===== src/rtl/rgb_seq_pkg.sv =====
// Shared constants and state encoding for the RGB fade sequencer.
// Holds duty width, palette geometry and the r/g/b field positions in wr_data.
package rgb_seq_pkg;
    localparam int DUTY_W    = 8;
    localparam int ADDR_W    = 2;
    localparam int N_ENTRIES = 4;
    localparam int COLOR_W   = 3 * DUTY_W;
    localparam int R_LSB     = 16;
    localparam int G_LSB     = 8;
    localparam int B_LSB     = 0;

    typedef enum logic [1:0] {
        IDLE = 2'd0,
        FADE = 2'd1,
        HOLD = 2'd2
    } state_t;
endpackage


===== src/rtl/rgb_fade_sequencer_if.sv =====
// Palette write bus of the RGB fade sequencer.
// Ports: wr_en strobe, wr_addr entry index, wr_data {r,g,b} colour.
interface rgb_fade_sequencer_if;
    import rgb_seq_pkg::*;

    logic               wr_en;
    logic [ADDR_W-1:0]  wr_addr;
    logic [COLOR_W-1:0] wr_data;

    modport master (output wr_en, wr_addr, wr_data);
    modport slave  (input  wr_en, wr_addr, wr_data);
endinterface


===== src/rtl/rgb_channel_stepper.sv =====
// One colour channel: moves cur one unit toward target when step_en is set.
// Ports: cur, target, step_en in; nxt value and at_target flag out (comb).
module rgb_channel_stepper
    import rgb_seq_pkg::*;
(
    input  logic [DUTY_W-1:0] cur,
    input  logic [DUTY_W-1:0] target,
    input  logic              step_en,
    output logic [DUTY_W-1:0] nxt,
    output logic              at_target
);
    always_comb begin
        at_target = (cur == target);
        nxt       = cur;
        // Only step when unequal, so the value can never wrap.
        if (step_en && !at_target) begin
            nxt = (cur < target) ? cur + 1'b1 : cur - 1'b1;
        end
    end
endmodule


===== src/rtl/rgb_fade_sequencer.sv =====
// Steps through a colour palette, fading linearly between entries and
// holding each colour. Ports: clk, rst, tick, start, stop, palette write
// bus (wr), last_idx in; duty_r/g/b, cur_idx, busy, upd, wrap out.
module rgb_fade_sequencer
    import rgb_seq_pkg::*;
#(
    parameter int STEP_DIV   = 4,
    parameter int HOLD_TICKS = 500
) (
    input  logic                clk,
    input  logic                rst,
    input  logic                tick,
    input  logic                start,
    input  logic                stop,
    rgb_fade_sequencer_if.slave wr,
    input  logic [ADDR_W-1:0]   last_idx,
    output logic [DUTY_W-1:0]   duty_r,
    output logic [DUTY_W-1:0]   duty_g,
    output logic [DUTY_W-1:0]   duty_b,
    output logic [ADDR_W-1:0]   cur_idx,
    output logic                busy,
    output logic                upd,
    output logic                wrap
);
    localparam int SW = $clog2(STEP_DIV + 1);
    localparam int HW = $clog2(HOLD_TICKS + 1);

    state_t             state;
    logic [SW-1:0]      step_cnt;
    logic [HW-1:0]      hold_cnt;
    logic [COLOR_W-1:0] palette [N_ENTRIES];

    logic [COLOR_W-1:0] tgt;
    logic [DUTY_W-1:0]  nr, ng, nb;
    logic               at_r, at_g, at_b;
    logic               all_at;
    logic               step_en;
    logic [ADDR_W-1:0]  nxt_idx;

    // Target is read live so a write to the current entry retargets at once.
    assign tgt     = palette[cur_idx];
    assign all_at  = at_r & at_g & at_b;
    assign step_en = (state == FADE) && tick
                   && (step_cnt == SW'(STEP_DIV - 1));
    assign nxt_idx = (cur_idx >= last_idx) ? '0 : cur_idx + 1'b1;

    rgb_channel_stepper u_r (
        .cur       (duty_r),
        .target    (tgt[R_LSB +: DUTY_W]),
        .step_en   (step_en),
        .nxt       (nr),
        .at_target (at_r)
    );

    rgb_channel_stepper u_g (
        .cur       (duty_g),
        .target    (tgt[G_LSB +: DUTY_W]),
        .step_en   (step_en),
        .nxt       (ng),
        .at_target (at_g)
    );

    rgb_channel_stepper u_b (
        .cur       (duty_b),
        .target    (tgt[B_LSB +: DUTY_W]),
        .step_en   (step_en),
        .nxt       (nb),
        .at_target (at_b)
    );

    always_ff @(posedge clk or posedge rst) begin
        if (rst) begin
            state    <= IDLE;
            step_cnt <= '0;
            hold_cnt <= '0;
            duty_r   <= '0;
            duty_g   <= '0;
            duty_b   <= '0;
            cur_idx  <= '0;
            busy     <= 1'b0;
            upd      <= 1'b0;
            wrap     <= 1'b0;
            for (int i = 0; i < N_ENTRIES; i++) begin
                palette[i] <= '0;
            end
        end else begin
            upd  <= 1'b0;
            wrap <= 1'b0;
            if (wr.wr_en) begin
                palette[wr.wr_addr] <= wr.wr_data;
            end
            if (stop) begin
                state <= IDLE;
                busy  <= 1'b0;
            end else begin
                unique case (state)
                    IDLE: begin
                        if (start) begin
                            state    <= FADE;
                            cur_idx  <= '0;
                            step_cnt <= '0;
                            hold_cnt <= '0;
                            busy     <= 1'b1;
                        end
                    end
                    FADE: begin
                        // Arrival is checked before ticks: zero-distance
                        // fades leave after a single clk.
                        if (all_at) begin
                            state    <= HOLD;
                            hold_cnt <= '0;
                        end else if (step_en) begin
                            step_cnt <= '0;
                            duty_r   <= nr;
                            duty_g   <= ng;
                            duty_b   <= nb;
                            upd      <= 1'b1;
                        end else if (tick) begin
                            step_cnt <= step_cnt + 1'b1;
                        end
                    end
                    HOLD: begin
                        if (tick) begin
                            if (hold_cnt == HW'(HOLD_TICKS - 1)) begin
                                state    <= FADE;
                                cur_idx  <= nxt_idx;
                                wrap     <= (nxt_idx == '0);
                                step_cnt <= '0;
                                hold_cnt <= '0;
                            end else begin
                                hold_cnt <= hold_cnt + 1'b1;
                            end
                        end
                    end
                    default: begin
                        state <= IDLE;
                        busy  <= 1'b0;
                    end
                endcase
            end
        end
    end
endmodule


===== src/flat_wrapper.sv =====
// flat-port wrapper written by rule: the top's interface ports become plain ports
module rgb_fade_sequencer_flat import rgb_seq_pkg::*;
#(
    parameter int STEP_DIV   = 4,
    parameter int HOLD_TICKS = 500
)
  (clk, rst, tick, start, stop, last_idx, duty_r, duty_g, duty_b, cur_idx, busy, upd, wrap, wr_wr_en, wr_wr_addr, wr_wr_data);
  rgb_fade_sequencer_if wr_i ();
  input  logic clk;
  input  logic rst;
  input  logic tick;
  input  logic start;
  input  logic stop;
  input  logic [ADDR_W-1:0] last_idx;
  output logic [DUTY_W-1:0] duty_r;
  output logic [DUTY_W-1:0] duty_g;
  output logic [DUTY_W-1:0] duty_b;
  output logic [ADDR_W-1:0] cur_idx;
  output logic busy;
  output logic upd;
  output logic wrap;
  input wire logic [$bits(wr_i.wr_en)-1:0] wr_wr_en;
  input wire logic [$bits(wr_i.wr_addr)-1:0] wr_wr_addr;
  input wire logic [$bits(wr_i.wr_data)-1:0] wr_wr_data;
  assign wr_i.wr_en = wr_wr_en;
  assign wr_i.wr_addr = wr_wr_addr;
  assign wr_i.wr_data = wr_wr_data;
  rgb_fade_sequencer #(.STEP_DIV(STEP_DIV), .HOLD_TICKS(HOLD_TICKS)) u_core (.clk(clk), .rst(rst), .tick(tick), .start(start), .stop(stop), .wr(wr_i), .last_idx(last_idx), .duty_r(duty_r), .duty_g(duty_g), .duty_b(duty_b), .cur_idx(cur_idx), .busy(busy), .upd(upd), .wrap(wrap));
endmodule

===== config.mk =====
export PLATFORM = ihp-sg13g2
export DESIGN_NAME = rgb_fade_sequencer_flat
export DESIGN_NICKNAME = d
export VERILOG_FILES = /design/src/rtl/rgb_seq_pkg.sv /design/src/rtl/rgb_fade_sequencer_if.sv /design/src/rtl/rgb_channel_stepper.sv /design/src/rtl/rgb_fade_sequencer.sv /design/src/flat_wrapper.sv
export SDC_FILE = /design/constraint.sdc
export NUM_CORES = 1
export LEC_CHECK = 0
export ABC_AREA = 1
export BUFFER_PORTS_ARGS = -buffer_cell sg13g2_buf_4
export CAP_MARGIN = 20
export CORE_MARGIN = 25
export CORE_UTILIZATION = 35
export CTS_BUF_LIST = sg13g2_buf_4 sg13g2_buf_8
export DETAILED_ROUTE_END_ITERATION = 8
export GPL_ROUTABILITY_DRIVEN = 0
export SLEW_MARGIN = 20
export SYNTH_ARGS = -nofsm -noshare
export SYNTH_HDL_FRONTEND = slang
export SYNTH_SLANG_ARGS = --single-unit

===== constraint.sdc =====
create_clock -name clk -period 5.51 [get_ports clk]
set_input_delay 0.8265 -clock clk [delete_from_list [all_inputs] [get_ports clk]]
set_output_delay 0.8265 -clock clk [all_outputs]
set_load 0.05 [all_outputs]

# == Yosys cells after proc, flatten, opt, wreduce, memory -nomap -nowiden ==
# Index checks and enable logic that the tools add are counted.
# word_totals
reg_bits,139
word_cells,119
out_inout_bits,29
in_bits,34
# classes
n_eq_ne,18
bitwise_logic,6
reduce_logical,22
n_lt_le_gt_ge,7
add_sub_neg,9
n_mux,43
# op_table
cell,n
bitwise mux 96 bit,1
2-to-1 mux 24 bit,3
binary-select mux 24 bit (select 2 bit),1
demux 24 bit (select 2 bit),1
2-to-1 mux 9 bit,4
one-hot mux 9 bit (3 select lines),1
AND reduction 5 bit,5
adder 8 x 1 -> 8 bit (second input constant),3
equality test 8 bit,3
less-than comparator 8 bit,3
2-to-1 mux 8 bit,3
subtractor 8 x 1 -> 8 bit (second input constant),3
2-to-1 mux 2 bit,9
2-to-1 mux 3 bit,6
2-to-1 mux 1 bit,10
adder 9 x 1 -> 9 bit (second input constant),1
equality test 9 bit (second input constant),1
!= test 3 bit (second input constant),3
one-hot mux 3 bit (3 select lines),1
AND reduction 7 bit,1
>= comparator 3 bit (second input constant),2
logical AND 1 bit,6
!= test 2 x 1 -> 1 bit (second input constant),3
!= test 2 bit (second input constant),3
21 further kinds,28

# == Logic depth before layout (Yosys ltp) ==
# Gate-level depths: netlist (run 1).
# depth
depth_word,10
ltp_mapped,26
mapped_depth_nobuf,23

# == Modules after synthesis ==
# A second synthesis (run 1) with hierarchy kept.
# hier_totals
hier_cells,945
hier_area_um2,14008.1
# by_module_without_submodules
module,cells_per_inst,instances,seq_area_each_um2,area_each_um2
rgb_fade_sequencer,666,1,6809.4,11487.9
rgb_channel_stepper,93,3,0.0,840.1

# == Worst setup path after synthesis (run 1) ==
# No wires, ideal clock.
# synth_path
path_type,reg2reg
start,register u_core.cur_idx[0]
end,register u_core.hold_cnt[8]
arrival_ns,2.082
stages_incl_launch_ff,22
path_slack_ns,3.301
period_less_slack_ns,2.209
setup_ns,0.127
path_cell_list,dfrbpq_1 > buf_16 > inv_8 > buf_16 > buf_8 > nand2_2 > nand3_1 > nand3_1 > nor2b_2 > nand3_1 > nor2_2 > nand4_1 > nor3_2 > nand2b_2 > nand2_2 > inv_4 > and3_2 > nand2_2 > nor2_2 > and2_2 > and2_1 > nor3_2
# synth_via
elab_chain_len,9
# synth_rtl
element,line_no,text
from (decl),rgb_fade_sequencer.sv:20,"output logic [ADDR_W-1:0] cur_idx,"
from (signal assigned),rgb_fade_sequencer.sv:126,cur_idx <= nxt_idx;
NOT 2 -> 3 bit (implied by the code) (*),rgb_fade_sequencer.sv:41,assign tgt = palette[cur_idx];
binary-select mux 24 bit (select 2 bit) (*),rgb_fade_sequencer.sv:41,
2-to-1 mux 24 bit (implied by the code) (*) (2 in series),rgb_fade_sequencer.sv:41,
equality test 8 bit,rgb_channel_stepper.sv:13,at_target = (cur == target);
AND 1 bit,rgb_fade_sequencer.sv:42,assign all_at = at_r & at_g & at_b;
AND 1 bit (*),rgb_fade_sequencer.sv:42,
!= test 2 x 1 -> 1 bit (no source line) (*),n/a,
AND reduction 5 bit (no source line) (*),n/a,
to (signal assigned),rgb_fade_sequencer.sv:131,hold_cnt <= hold_cnt + 1'b1;
to (decl),rgb_fade_sequencer.sv:30,logic [HW-1:0] hold_cnt;
# Every way passes the cells marked *; elsewhere a longest branch is shown, timed or not. The select of a mux whose other input is x is not followed.
# A chain may end at the register's enable or synchronous reset.

# == Final worst setup path (run 1) ==
# Ends and elaborated chain as after synthesis.

==> qor.yml, run 1 <==
numPortBuffers: 62
rsz0062_at_grt: "false"
seq_area_frac_synth: 0.487
root_buffer: "buf_8"
num_vias: 6569
ios: 63
hold_viol_final: 0
drc: 0
taps: 0
drtPass1Iterations: 4
ir_drop_mv: 11.6
rows: 52
fin_crit_ns: 2.62
grt_pass1_vias: 6666
holdCritPathClass: "reg2reg"
final_cell_mix: "nand2_1, dfrbpq_1, o21ai_1, inv_1, nand3_1"
pre_cts_slack_ns: 2.89
totalWireLength_mm: 25.9
grt_overflow: 0
cts_tree: "built"
grt_max_degree: 17
cap_violations: 0
post-route-period-util: 0.476
final_common_cell: "nand2_1"
endpoint_kind: "flip-flop"
core_um2: 39200
start_util: 0.357
netlist_instances: 977
slowest_stage: "dfrbpq_1"
outcome: "finished with violations"
syn_nets: 1011
wl_per_cell_um: 22.9
fillers: 2463
drive_gt1_frac: 0.123
relSlewSlack: 0.892
hold_buffers: 0
yosys_register_bits: 139
insertion_delay_ns: 0.31
power_density_nw_per_um2: 257
die_w_um: 250
syn-mean-instance-area_um2: 14.3
crit_required_ns: 5.68
p_total_mw: 4.11
worst-setup-path-type: "reg2reg"
antenna_found_initial: 0
via_per_inst: 5.82
cpMostUsedCell: "buf_1"
setup_viol: 0
failed_checks: "max-fanout violations"
cts.sinks: 139
place_hpwl_mm: 20.2
insertedDiodeCount: 0
finClkSkew_ns: 0.00808
crit_chain: "buf_1 -> buf_1 -> buf_1 -> nand2_1 -> nand3_1 -> and2_1 -> nor2_1 -> nor2_1 -> nand3_1 -> nor2_2 -> nand4_1 -> nor3_2 -> nand2b_2 -> nand2_2 -> inv_4 -> and3_2 -> nand2_2 -> nor2_2 -> and2_2 -> and2_1 -> nor3_2"
track_usage: 0.0558
fin_setup_tns_ns: 0
leakagePower_nw: 1530
syn_to_final_growth_pct: 14.6
drtIter0Drc: 318
worst-path-max-fanout: 8
cts_resized: 0
crit_path_max_incr_delay_ns: 0.29
clock_path_buffers: 3
max_freq_mhz: 381
arrival_ns: 2.80
synth_area_um2: 14000
die_h_um: 250
clkTransAtPathRegs_ns: 0.02
worstMarginPinSlew_ns: 0.271
finalNetCount: 1153
yosysWarnings: 1
grt_pass1_wl_mm: 41.4
cts_max_level: 5
dieArea_um2: 62400
drtAntennaViolNets: 0
slew_viol_final: 0
cts_setup_buffers: 0
synth_cell_types: 35
drv_fanout: 1
dominantRegCellSynth: "dfrbpq_1"
cts_buffers: 49
final.setup.worst_slack_ns: 2.89
finish.utilization: 0.409
worstSetupStartpointType: "flip-flop"
-- critical path, delay by kind of cell, from the launching register on --
family	cells	cell delay [ns]
AND/OR/NAND/NOR	17	1.59
flip-flops	1	0.29
buffers and inverters	4	0.61
-- flip-flops by register name, indices dropped and copies added (netlist names) --
name             cells
u_core.upd           1
u_core.duty_g        8
u_core.wrap          1
u_core.state         2
u_core.step_cnt      3
u_core.busy          1
u_core.hold_cnt      9
u_core.palette      96
u_core.duty_r        8
u_core.duty_b        8
u_core.cur_idx       2
-- Yosys cell counts, drive strengths merged (2+ instances only) --
cell type,n,area [um2]
a21o,5,63.5
a21oi,49,445
a22oi,5,54.2
and2,5,47.2
and3,2,25.4
buf,45,615
dfrbpq,139,6810
inv,84,483
nand2,316,2340
nand2b,9,87.1
nand3,84,762
nand3b,2,25.4
nand4,5,54.4
nor2,56,421
nor2b,14,134
nor3,10,105
o21ai,114,1030
xnor2,28,406
xor2,3,43.5
-- through the flow --
| stage | hold WS [ns] | cell area (um2) | instances |
|---|---|---|---|
| floorplan | 0.258 | 14000 | 977 |
| global placement | 0.267 | 14800 | 1068 |
| detailed placement | 0.268 | 14800 | 1068 |
| CTS | 0.276 | 16000 | 1128 |
| global route | 0.292 | 16000 | 1128 |
| finish | 0.276 | 16000 | 1128 |
-- power by group --
group	total [mW]	internal, mW	switching, mW
sequential	1.75	1.63	0.115
clock	0.988	0.655	0.331
combinational	1.38	0.532	0.846
-- kinds of logic after synthesis --
kind of cell,share of synthesized area
and+or+nand+nor,0.288
DFF,0.487
buffers and inverters,0.0785
xor gates and xnor gates,0.0322
AOI/OAI and AO/OA,0.114
-- layer usage --
metal	wire (um)	part of all wire	global-route usage
Metal2	13500	0.52	0.132
Metal3	12000	0.46	0.0946
Metal4	409	0.016	0.000348
Metal5	0	0	0
-- final timing paths --
path	depth (start not counted)	to	slack (ns)	start
min	1	u_core.step_cnt[2]$_DFFE_PP0P_	0.28	u_core.step_cnt[2]$_DFFE_PP0P_
max reg2reg	21	u_core.hold_cnt[8]$_DFFE_PP0P_	2.89	u_core.cur_idx[0]$_DFFE_PP0P_
min in group asynchronous	2	u_core.palette[29]$_DFFE_PP0P_	0.82	rst
max in group asynchronous	8	u_core.duty_r[4]$_DFFE_PP0P_	3.33	rst
min reg2reg	1	u_core.step_cnt[2]$_DFFE_PP0P_	0.28	u_core.step_cnt[2]$_DFFE_PP0P_
max	21	u_core.hold_cnt[8]$_DFFE_PP0P_	2.89	u_core.cur_idx[0]$_DFFE_PP0P_
-- final cells by class --
class                           count  area (um2)  area share
Clock inverter                     11        59.9     0.00374
Sequential cell                   139        6810       0.425
Multi-Input combinational cell    709        6070       0.379
Inverter                           84         483      0.0301
Timing Repair Buffer              136        1440      0.0897
Clock buffer                       49        1160      0.0722
No activity file was read; power rests on OpenSTA's default activity.
==> run 2: changes to the inputs <==
==> constraint.sdc (replaced) <==
create_clock -name clk -period 2.7 [get_ports clk]
set_input_delay 0.405 -clock clk [delete_from_list [all_inputs] [get_ports clk]]
set_output_delay 0.405 -clock clk [all_outputs]
set_load 0.05 [all_outputs]
==> run 2 against run 1 <==
Compared with the run above:
- the flow still finishes with violations (max-fanout violations)
- largest power group unchanged
- clock power increased by 100%
- sequential share of layout area decreased by 0.31 points
- maximum frequency increased by 6.3%
- critical path depth unchanged
- critical endpoint unchanged
- power increased by 100%
- clock-buffer cell count unchanged
- critical path type unchanged
- die area unchanged
- worst hold slack got worse by 0.011 ns
- non-clock buffer count increased by 11
- highest routed layer unchanged
- sequential cell count unchanged
==> qor.yml, run 2 (synthesis results as in run 1) <==
numPortBuffers: 62  # unchanged
reg.largest.list: "u_core.palette: 96 flops, u_core.hold_cnt: 9 flops"
wl_metal2_mm: 13.4  # -0.13%
cp_num_buf_inv: 4  # unchanged
start_util: 0.357  # unchanged
ir_drop_mv: 12.3  # +6.7%
hold_buffers: 0  # unchanged
post-route-period-util: 0.914  # +0.438
worstSetupEndpoint: "u_core.hold_cnt[8]$_DFFE_PP0P_"
max_freq_mhz: 405  # +6.3%
final_cell_mix: "nand2_1, dfrbpq_1, o21ai_1, inv_1, nand3_1"
grt_max_degree: 17  # unchanged
insertion_delay_ns: 0.30  # about the same
place_hpwl_mm: 20.5  # +1.5%
cts_tree: "built"
outcome: "finished with violations"
cap_violations: 0  # unchanged
drtIter0Drc: 288  # -9.4%
post-place-cells: 1077  # +0.84%
fillers: 2470  # +0.28%
dpl-instance-area_um2: 14900  # +0.59%
worst-path-max-fanout: 8  # unchanged
taps: 0  # unchanged
grt_overflow: 0  # unchanged
root_buffer: "buf_8"
worstSetupStartpointType: "flip-flop"
clock_path_buffers: 3  # unchanged
r2r_setup_slack_ns: 0.23  # -2.65 ns
cpLargestDelayFamily: "simple AND/OR/NAND/NOR gates"
insertedDiodeCount: 0  # unchanged
drv_fanout: 1  # unchanged
drc: 0  # unchanged
largest_register_ffs: 96  # unchanged
drtPass1Iterations: 4  # unchanged
dieArea_um2: 62400  # unchanged
r2r-start: "u_core.cur_idx[0]$_DFFE_PP0P_"
crit_path_max_incr_delay_ns: 0.27  # -0.02 ns
drive_gt1_frac: 0.132  # +0.00847
reg2regPathDepth: 21  # unchanged
fin_cells: 1139  # +0.98%
finish.utilization: 0.412  # +0.00297
slowest_stage: "dfrbpq_1"
failed_checks: "max-fanout violations"
power_density_nw_per_um2: 520  # +100%
relSlewSlack: 0.857  # -0.0347
ios: 63  # unchanged
fin_area_um2: 16100  # +0.72%
fin_setup_tns_ns: 0  # unchanged
grt_pass1_wl_mm: 42.6  # +2.8%
cts_max_level: 5  # unchanged
cts.sinks: 139  # unchanged
largest-register: "u_core.palette"
die_w_um: 250  # unchanged
wl_per_cell_um: 23.3  # +1.6%
critPathLaunch: "u_core.cur_idx[0]$_DFFE_PP0P_"
drtAntennaViolNets: 0  # unchanged
fin_crit_ns: 2.47  # -0.156 ns
seq_area_um2: 6810  # unchanged
core_um2: 39200  # unchanged
route.metal3.wl_mm: 12.5  # +3.9%
crit_chain: "buf_1 -> buf_1 -> nand2_1 -> nand3_1 -> and2_1 -> nor2_1 -> nor2_1 -> nand3_1 -> nor2_2 -> nand4_1 -> buf_4 -> nor3_2 -> nand2b_2 -> nand2_2 -> inv_4 -> and3_2 -> nand2_2 -> nor2_2 -> and2_2 -> nor2_1 -> nor3_2"
num_vias: 6659  # +1.4%
clkTransAtPathRegs_ns: 0.02  # about the same
cpMostUsedCell: "nor2_1"
worst-setup-path-type: "reg2reg"
route.metal4.wl_um: 616  # +51%
r2r_end: "u_core.hold_cnt[8]$_DFFE_PP0P_"
totalWireLength_mm: 26.5  # +2.6%
setup_viol: 0  # unchanged
holdCritPathClass: "in2reg"
arrival_ns: 2.64  # -0.16 ns
leakagePower_nw: 1520  # -0.29%
track_usage: 0.0577  # +0.00186
crit_required_ns: 2.87  # -2.81 ns
worstMarginPinSlew_ns: 0.358  # +0.0869 ns
finalNetCount: 1164  # +0.95%
rsz0062_at_grt: "false"
multiInputGateArea_um2: 6070  # unchanged
hold_viol_final: 0  # unchanged
die_h_um: 250  # unchanged
finClkSkew_ns: 0.00770  # -0.000382 ns
grt_pass1_vias: 6814  # +2.2%
rows: 52  # unchanged
slew_viol_final: 0  # unchanged
antenna_found_initial: 0  # unchanged
via_per_inst: 5.85  # +0.39%
syn_to_final_growth_pct: 15.4
endpoint_kind: "flip-flop"
final_common_cell: "nand2_1"
cts_buffers: 49  # unchanged
cp_num_cells: 21  # unchanged
## run 2: cell types whose count changed in the layout (fill, tap and decap cells not counted), sizes merged
cell and change:
buf +11
## run 2: how the worst min path moves through the flow
stage,end,slack [ns],cells after the start,from
2_1_floorplan,u_core.step_cnt[2]$_DFFE_PP0P_,0.26,1,u_core.step_cnt[2]$_DFFE_PP0P_
3_3_place_gp,u_core.step_cnt[2]$_DFFE_PP0P_,0.27,1,u_core.step_cnt[2]$_DFFE_PP0P_
3_5_place_dp,u_core.step_cnt[2]$_DFFE_PP0P_,0.27,1,u_core.step_cnt[2]$_DFFE_PP0P_
4_1_cts,u_core.busy$_DFFE_PP0P_,0.24,2,stop
5_1_grt,u_core.busy$_DFFE_PP0P_,0.25,2,stop
6_report,u_core.busy$_DFFE_PP0P_,0.26,2,stop
## run 2: layer usage
layer   part of all wire  vias up  track usage
Metal1                 -     3571            -
Metal2              0.51     2994        0.133
Metal3              0.47       94        0.101
Metal4             0.023        0            0
Metal5                 0        -            0
## run 2: final cells by class
cell class / instances / share of cell area
clock buffers: 49 / 0.0717
clock inverters: 11 / 0.00371
repair buffers: 147 / 0.0962
multi-input cells: 709 / 0.376
inverters: 84 / 0.0300
flip-flops and latches: 139 / 0.422
## run 2: power by group
part / total (mW) / switching (mW) / internal [mW]
registers: 3.56 / 0.232 / 3.33
logic: 2.81 / 1.73 / 1.08
clock network: 2.02 / 0.679 / 1.34
## run 2: through the flow
stage / worst slack, ns / hold WS (ns) / total power, mW
after global routing: 0.0158 / 0.247 / 8.91
after detailed placement: 0.240 / 0.272 / 6.38
after CTS: 0.216 / 0.240 / 8.42
after floorplan: 0.491 / 0.258 / 5.89
final: 0.233 / 0.264 / 8.38
after global placement: 0.313 / 0.266 / 6.32
## run 2: what timing repair did
item / CTS / global route
setup buffers: 0 / 2
setup endpoints to repair: 0 / 1
resized for setup: 0 / 0
==> run 3: changes to the inputs <==
--- a/config.mk
+++ b/config.mk
@@ -6,12 +6,12 @@
 export NUM_CORES = 1
 export LEC_CHECK = 0
 export ABC_AREA = 1
-export BUFFER_PORTS_ARGS = -buffer_cell sg13g2_buf_4
 export CAP_MARGIN = 20
 export CORE_MARGIN = 25
 export CORE_UTILIZATION = 35
 export CTS_BUF_LIST = sg13g2_buf_4 sg13g2_buf_8
 export DETAILED_ROUTE_END_ITERATION = 8
+export DONT_BUFFER_PORTS = 1
 export GPL_ROUTABILITY_DRIVEN = 0
 export SLEW_MARGIN = 20
 export SYNTH_ARGS = -nofsm -noshare
==> constraint.sdc (replaced) <==
create_clock -name clk -period 2.8 [get_ports clk]
set_input_delay 0.42 -clock clk [delete_from_list [all_inputs] [get_ports clk]]
set_output_delay 0.42 -clock clk [all_outputs]
set_load 0.05 [all_outputs]
==> run 3 against run 2 <==
Compared with the run above:
- the run still ends with max-fanout violations unresolved
- sequential power is 3% higher
- via count is 3.1% lower
- worst setup slack better by 0.029 ns
- clock power is 3% lower
- non-clock buffer count is 69 lower
- first-iteration DRC count is 21% lower
- maximum frequency is 2.8% lower
- worst hold slack worse by 0.082 ns
- power is 5.4% lower
- critical endpoint unchanged
- largest power group unchanged
- highest routed layer unchanged
==> qor.yml, run 3 (synthesis results as in run 1) <==
p_switching_mw: 2.54  # -3.8%
arrival_ns: 2.71  # +0.07 ns
drc: 0  # unchanged
seqPwrFrac: 0.464  # +0.040
crit_required_ns: 2.97  # +0.10 ns
cts_resized: 0  # unchanged
r2r_setup_slack_ns: 0.26  # +0.03 ns
slew_viol_final: 0  # unchanged
hold_viol_final: 0  # unchanged
finalNetCount: 1095  # -5.9%
dieArea_um2: 62400  # unchanged
hold_buffers: 0  # unchanged
worstMarginPinSlew_ns: 0.359  # +0.00137 ns
crit_path_max_incr_delay_ns: 0.29  # +0.02 ns
relSlewSlack: 0.857  # about the same
cap_violations: 0  # unchanged
grt_max_degree: 17  # unchanged
crit_chain: "buf_1 -> buf_1 -> nand2_1 -> nand3_1 -> nand2_1 -> xnor2_1 -> nor2_1 -> nand4_1 -> nor3_2 -> nand2b_2 -> nand2_2 -> inv_4 -> and3_2 -> nand2_2 -> nor2_2 -> and2_2 -> nor2_1 -> nor3_2"
drive_gt1_frac: 0.0766  # -0.0551
max_freq_mhz: 394  # -2.8%
drtPass1Iterations: 5  # +1
cts_buffers: 49  # unchanged
final_cell_mix: "nand2_1, dfrbpq_1, o21ai_1, inv_1, nand3_1"
clkPwrFrac: 0.246  # +0.005
ir_drop_mv: 10.1  # -18%
ios: 63  # unchanged
whs_ns: 0.182  # -0.0820 ns
rsz0062_at_grt: "false"
slowest_stage: "dfrbpq_1"
post-place-cells: 1010  # -6.2%
die_w_um: 250  # unchanged
cts_setup_buffers: 0  # unchanged
power_density_nw_per_um2: 523  # +0.64%
clock_path_buffers: 3  # unchanged
antenna_found_initial: 0  # unchanged
taps: 0  # unchanged
cts.sinks: 139  # unchanged
totalWireLength_mm: 26.4  # -0.62%
endpoint_kind: "flip-flop"
core_um2: 39200  # unchanged
via_per_inst: 6.03  # +3.1%
grt_pass1_wl_mm: 41.9  # -1.5%
setup_viol: 0  # unchanged
drtAntennaViolNets: 0  # unchanged
cts_max_level: 5  # unchanged
root_buffer: "buf_8"
p_sw_frac: 0.320  # +0.00544
failed_checks: "max-fanout violations"
worst-path-max-fanout: 8  # unchanged
clkTransAtPathRegs_ns: 0.03  # about the same
intPower_mw: 5.39  # -6.1%
num_vias: 6451  # -3.1%
largest_register_ffs: 96  # unchanged
final_common_cell: "nand2_1"
finish.utilization: 0.387  # -0.0247
finClkSkew_ns: 0.00911  # +0.00141 ns
comb_power_share: 0.290  # -0.045
grt_pass1_vias: 6582  # -3.4%
place_hpwl_mm: 20.6  # +0.67%
insertedDiodeCount: 0  # unchanged
largest-register: "u_core.palette"
fin_crit_ns: 2.54  # +0.0711 ns
outcome: "finished with violations"
holdCritPathClass: "in2reg"
post-route-period-util: 0.907  # -0.00725
grt_overflow: 0  # unchanged
reg.largest.list: "u_core.palette: 96 flops, u_core.hold_cnt: 9 flops"
leakagePower_nw: 1560  # +2.5%
worst-setup-path-type: "reg2reg"
track_usage: 0.0569  # -0.000771
drv_fanout: 1  # unchanged
wl_per_cell_um: 24.7  # +5.8%
rows: 52  # unchanged
fin_cells: 1070  # -6.1%
drtIter0Drc: 228  # -21%
start_util: 0.357  # unchanged
die_h_um: 250  # unchanged
numPortBuffers: 0  # -100%
syn_to_final_growth_pct: 8.49
insertion_delay_ns: 0.30  # about the same
worstSetupStartpointType: "flip-flop"
fin_setup_tns_ns: 0  # unchanged
cts_tree: "built"
-- run 3: path summary, 6_finish.rpt --
kind                                                 from                             end  cells after the start
max                         u_core.cur_idx[0]$_DFFE_PP0P_  u_core.hold_cnt[8]$_DFFE_PP0P_                     18
min                                                  stop         u_core.busy$_DFFE_PP0P_                      1
max reg2reg                 u_core.cur_idx[0]$_DFFE_PP0P_  u_core.hold_cnt[8]$_DFFE_PP0P_                     18
min reg2reg                u_core.step_cnt[2]$_DFFE_PP0P_  u_core.step_cnt[2]$_DFFE_PP0P_                      1
max in group asynchronous                             rst    u_core.duty_g[3]$_DFFE_PP0P_                      4
min in group asynchronous                             rst   u_core.palette[3]$_DFFE_PP0P_                      1
-- run 3: critical path: cells and delay by family, from the launching register on --
| kind | cells | cell delay (ns) |
|---|---|---|
| buffers and inverters | 3 | 0.45 |
| DFF | 1 | 0.29 |
| and+or+nand+nor | 14 | 1.57 |
| xor gates and xnor gates | 1 | 0.10 |
-- run 3: final cells by class --
type	count	area (um2)
flip-flops and latches	139	6810
clock buffers	49	1160
multi-input cells	709	6070
inverters	84	484
fillers	2538	24000
clock inverters	11	59.9
repair buffers	78	584
-- run 3: per-layer routing --
metal / global-route usage / routed length, um / vias to the layer above
Metal5: 0 / 0 / -
Metal4: 0 / 496 / 0
Metal3: 0.100 / 12700 / 94
Metal2: 0.130 / 13200 / 2921
Metal1: - / - / 3436
-- run 3: power by group through the flow --
stage               clock network, mW  registers [mW]  logic [mW]
finish                           1.95            3.68        2.30
global route                     2.07            3.73        2.62
CTS                              1.97            3.70        2.30
detailed placement                  0            3.71        2.29
global placement                    0            3.71        2.23
floorplan                           0            3.61        2.07
-- run 3: metrics by stage --
stage / area [um2] / total power [mW] / worst slack [ns]
after floorplan: 14000 / 5.68 / 0.591
after global placement: 13900 / 5.94 / 0.308
after detailed placement: 13900 / 6.00 / 0.237
after CTS: 15200 / 7.96 / 0.228
after global routing: 15200 / 8.42 / 0.0131
final: 15200 / 7.93 / 0.262
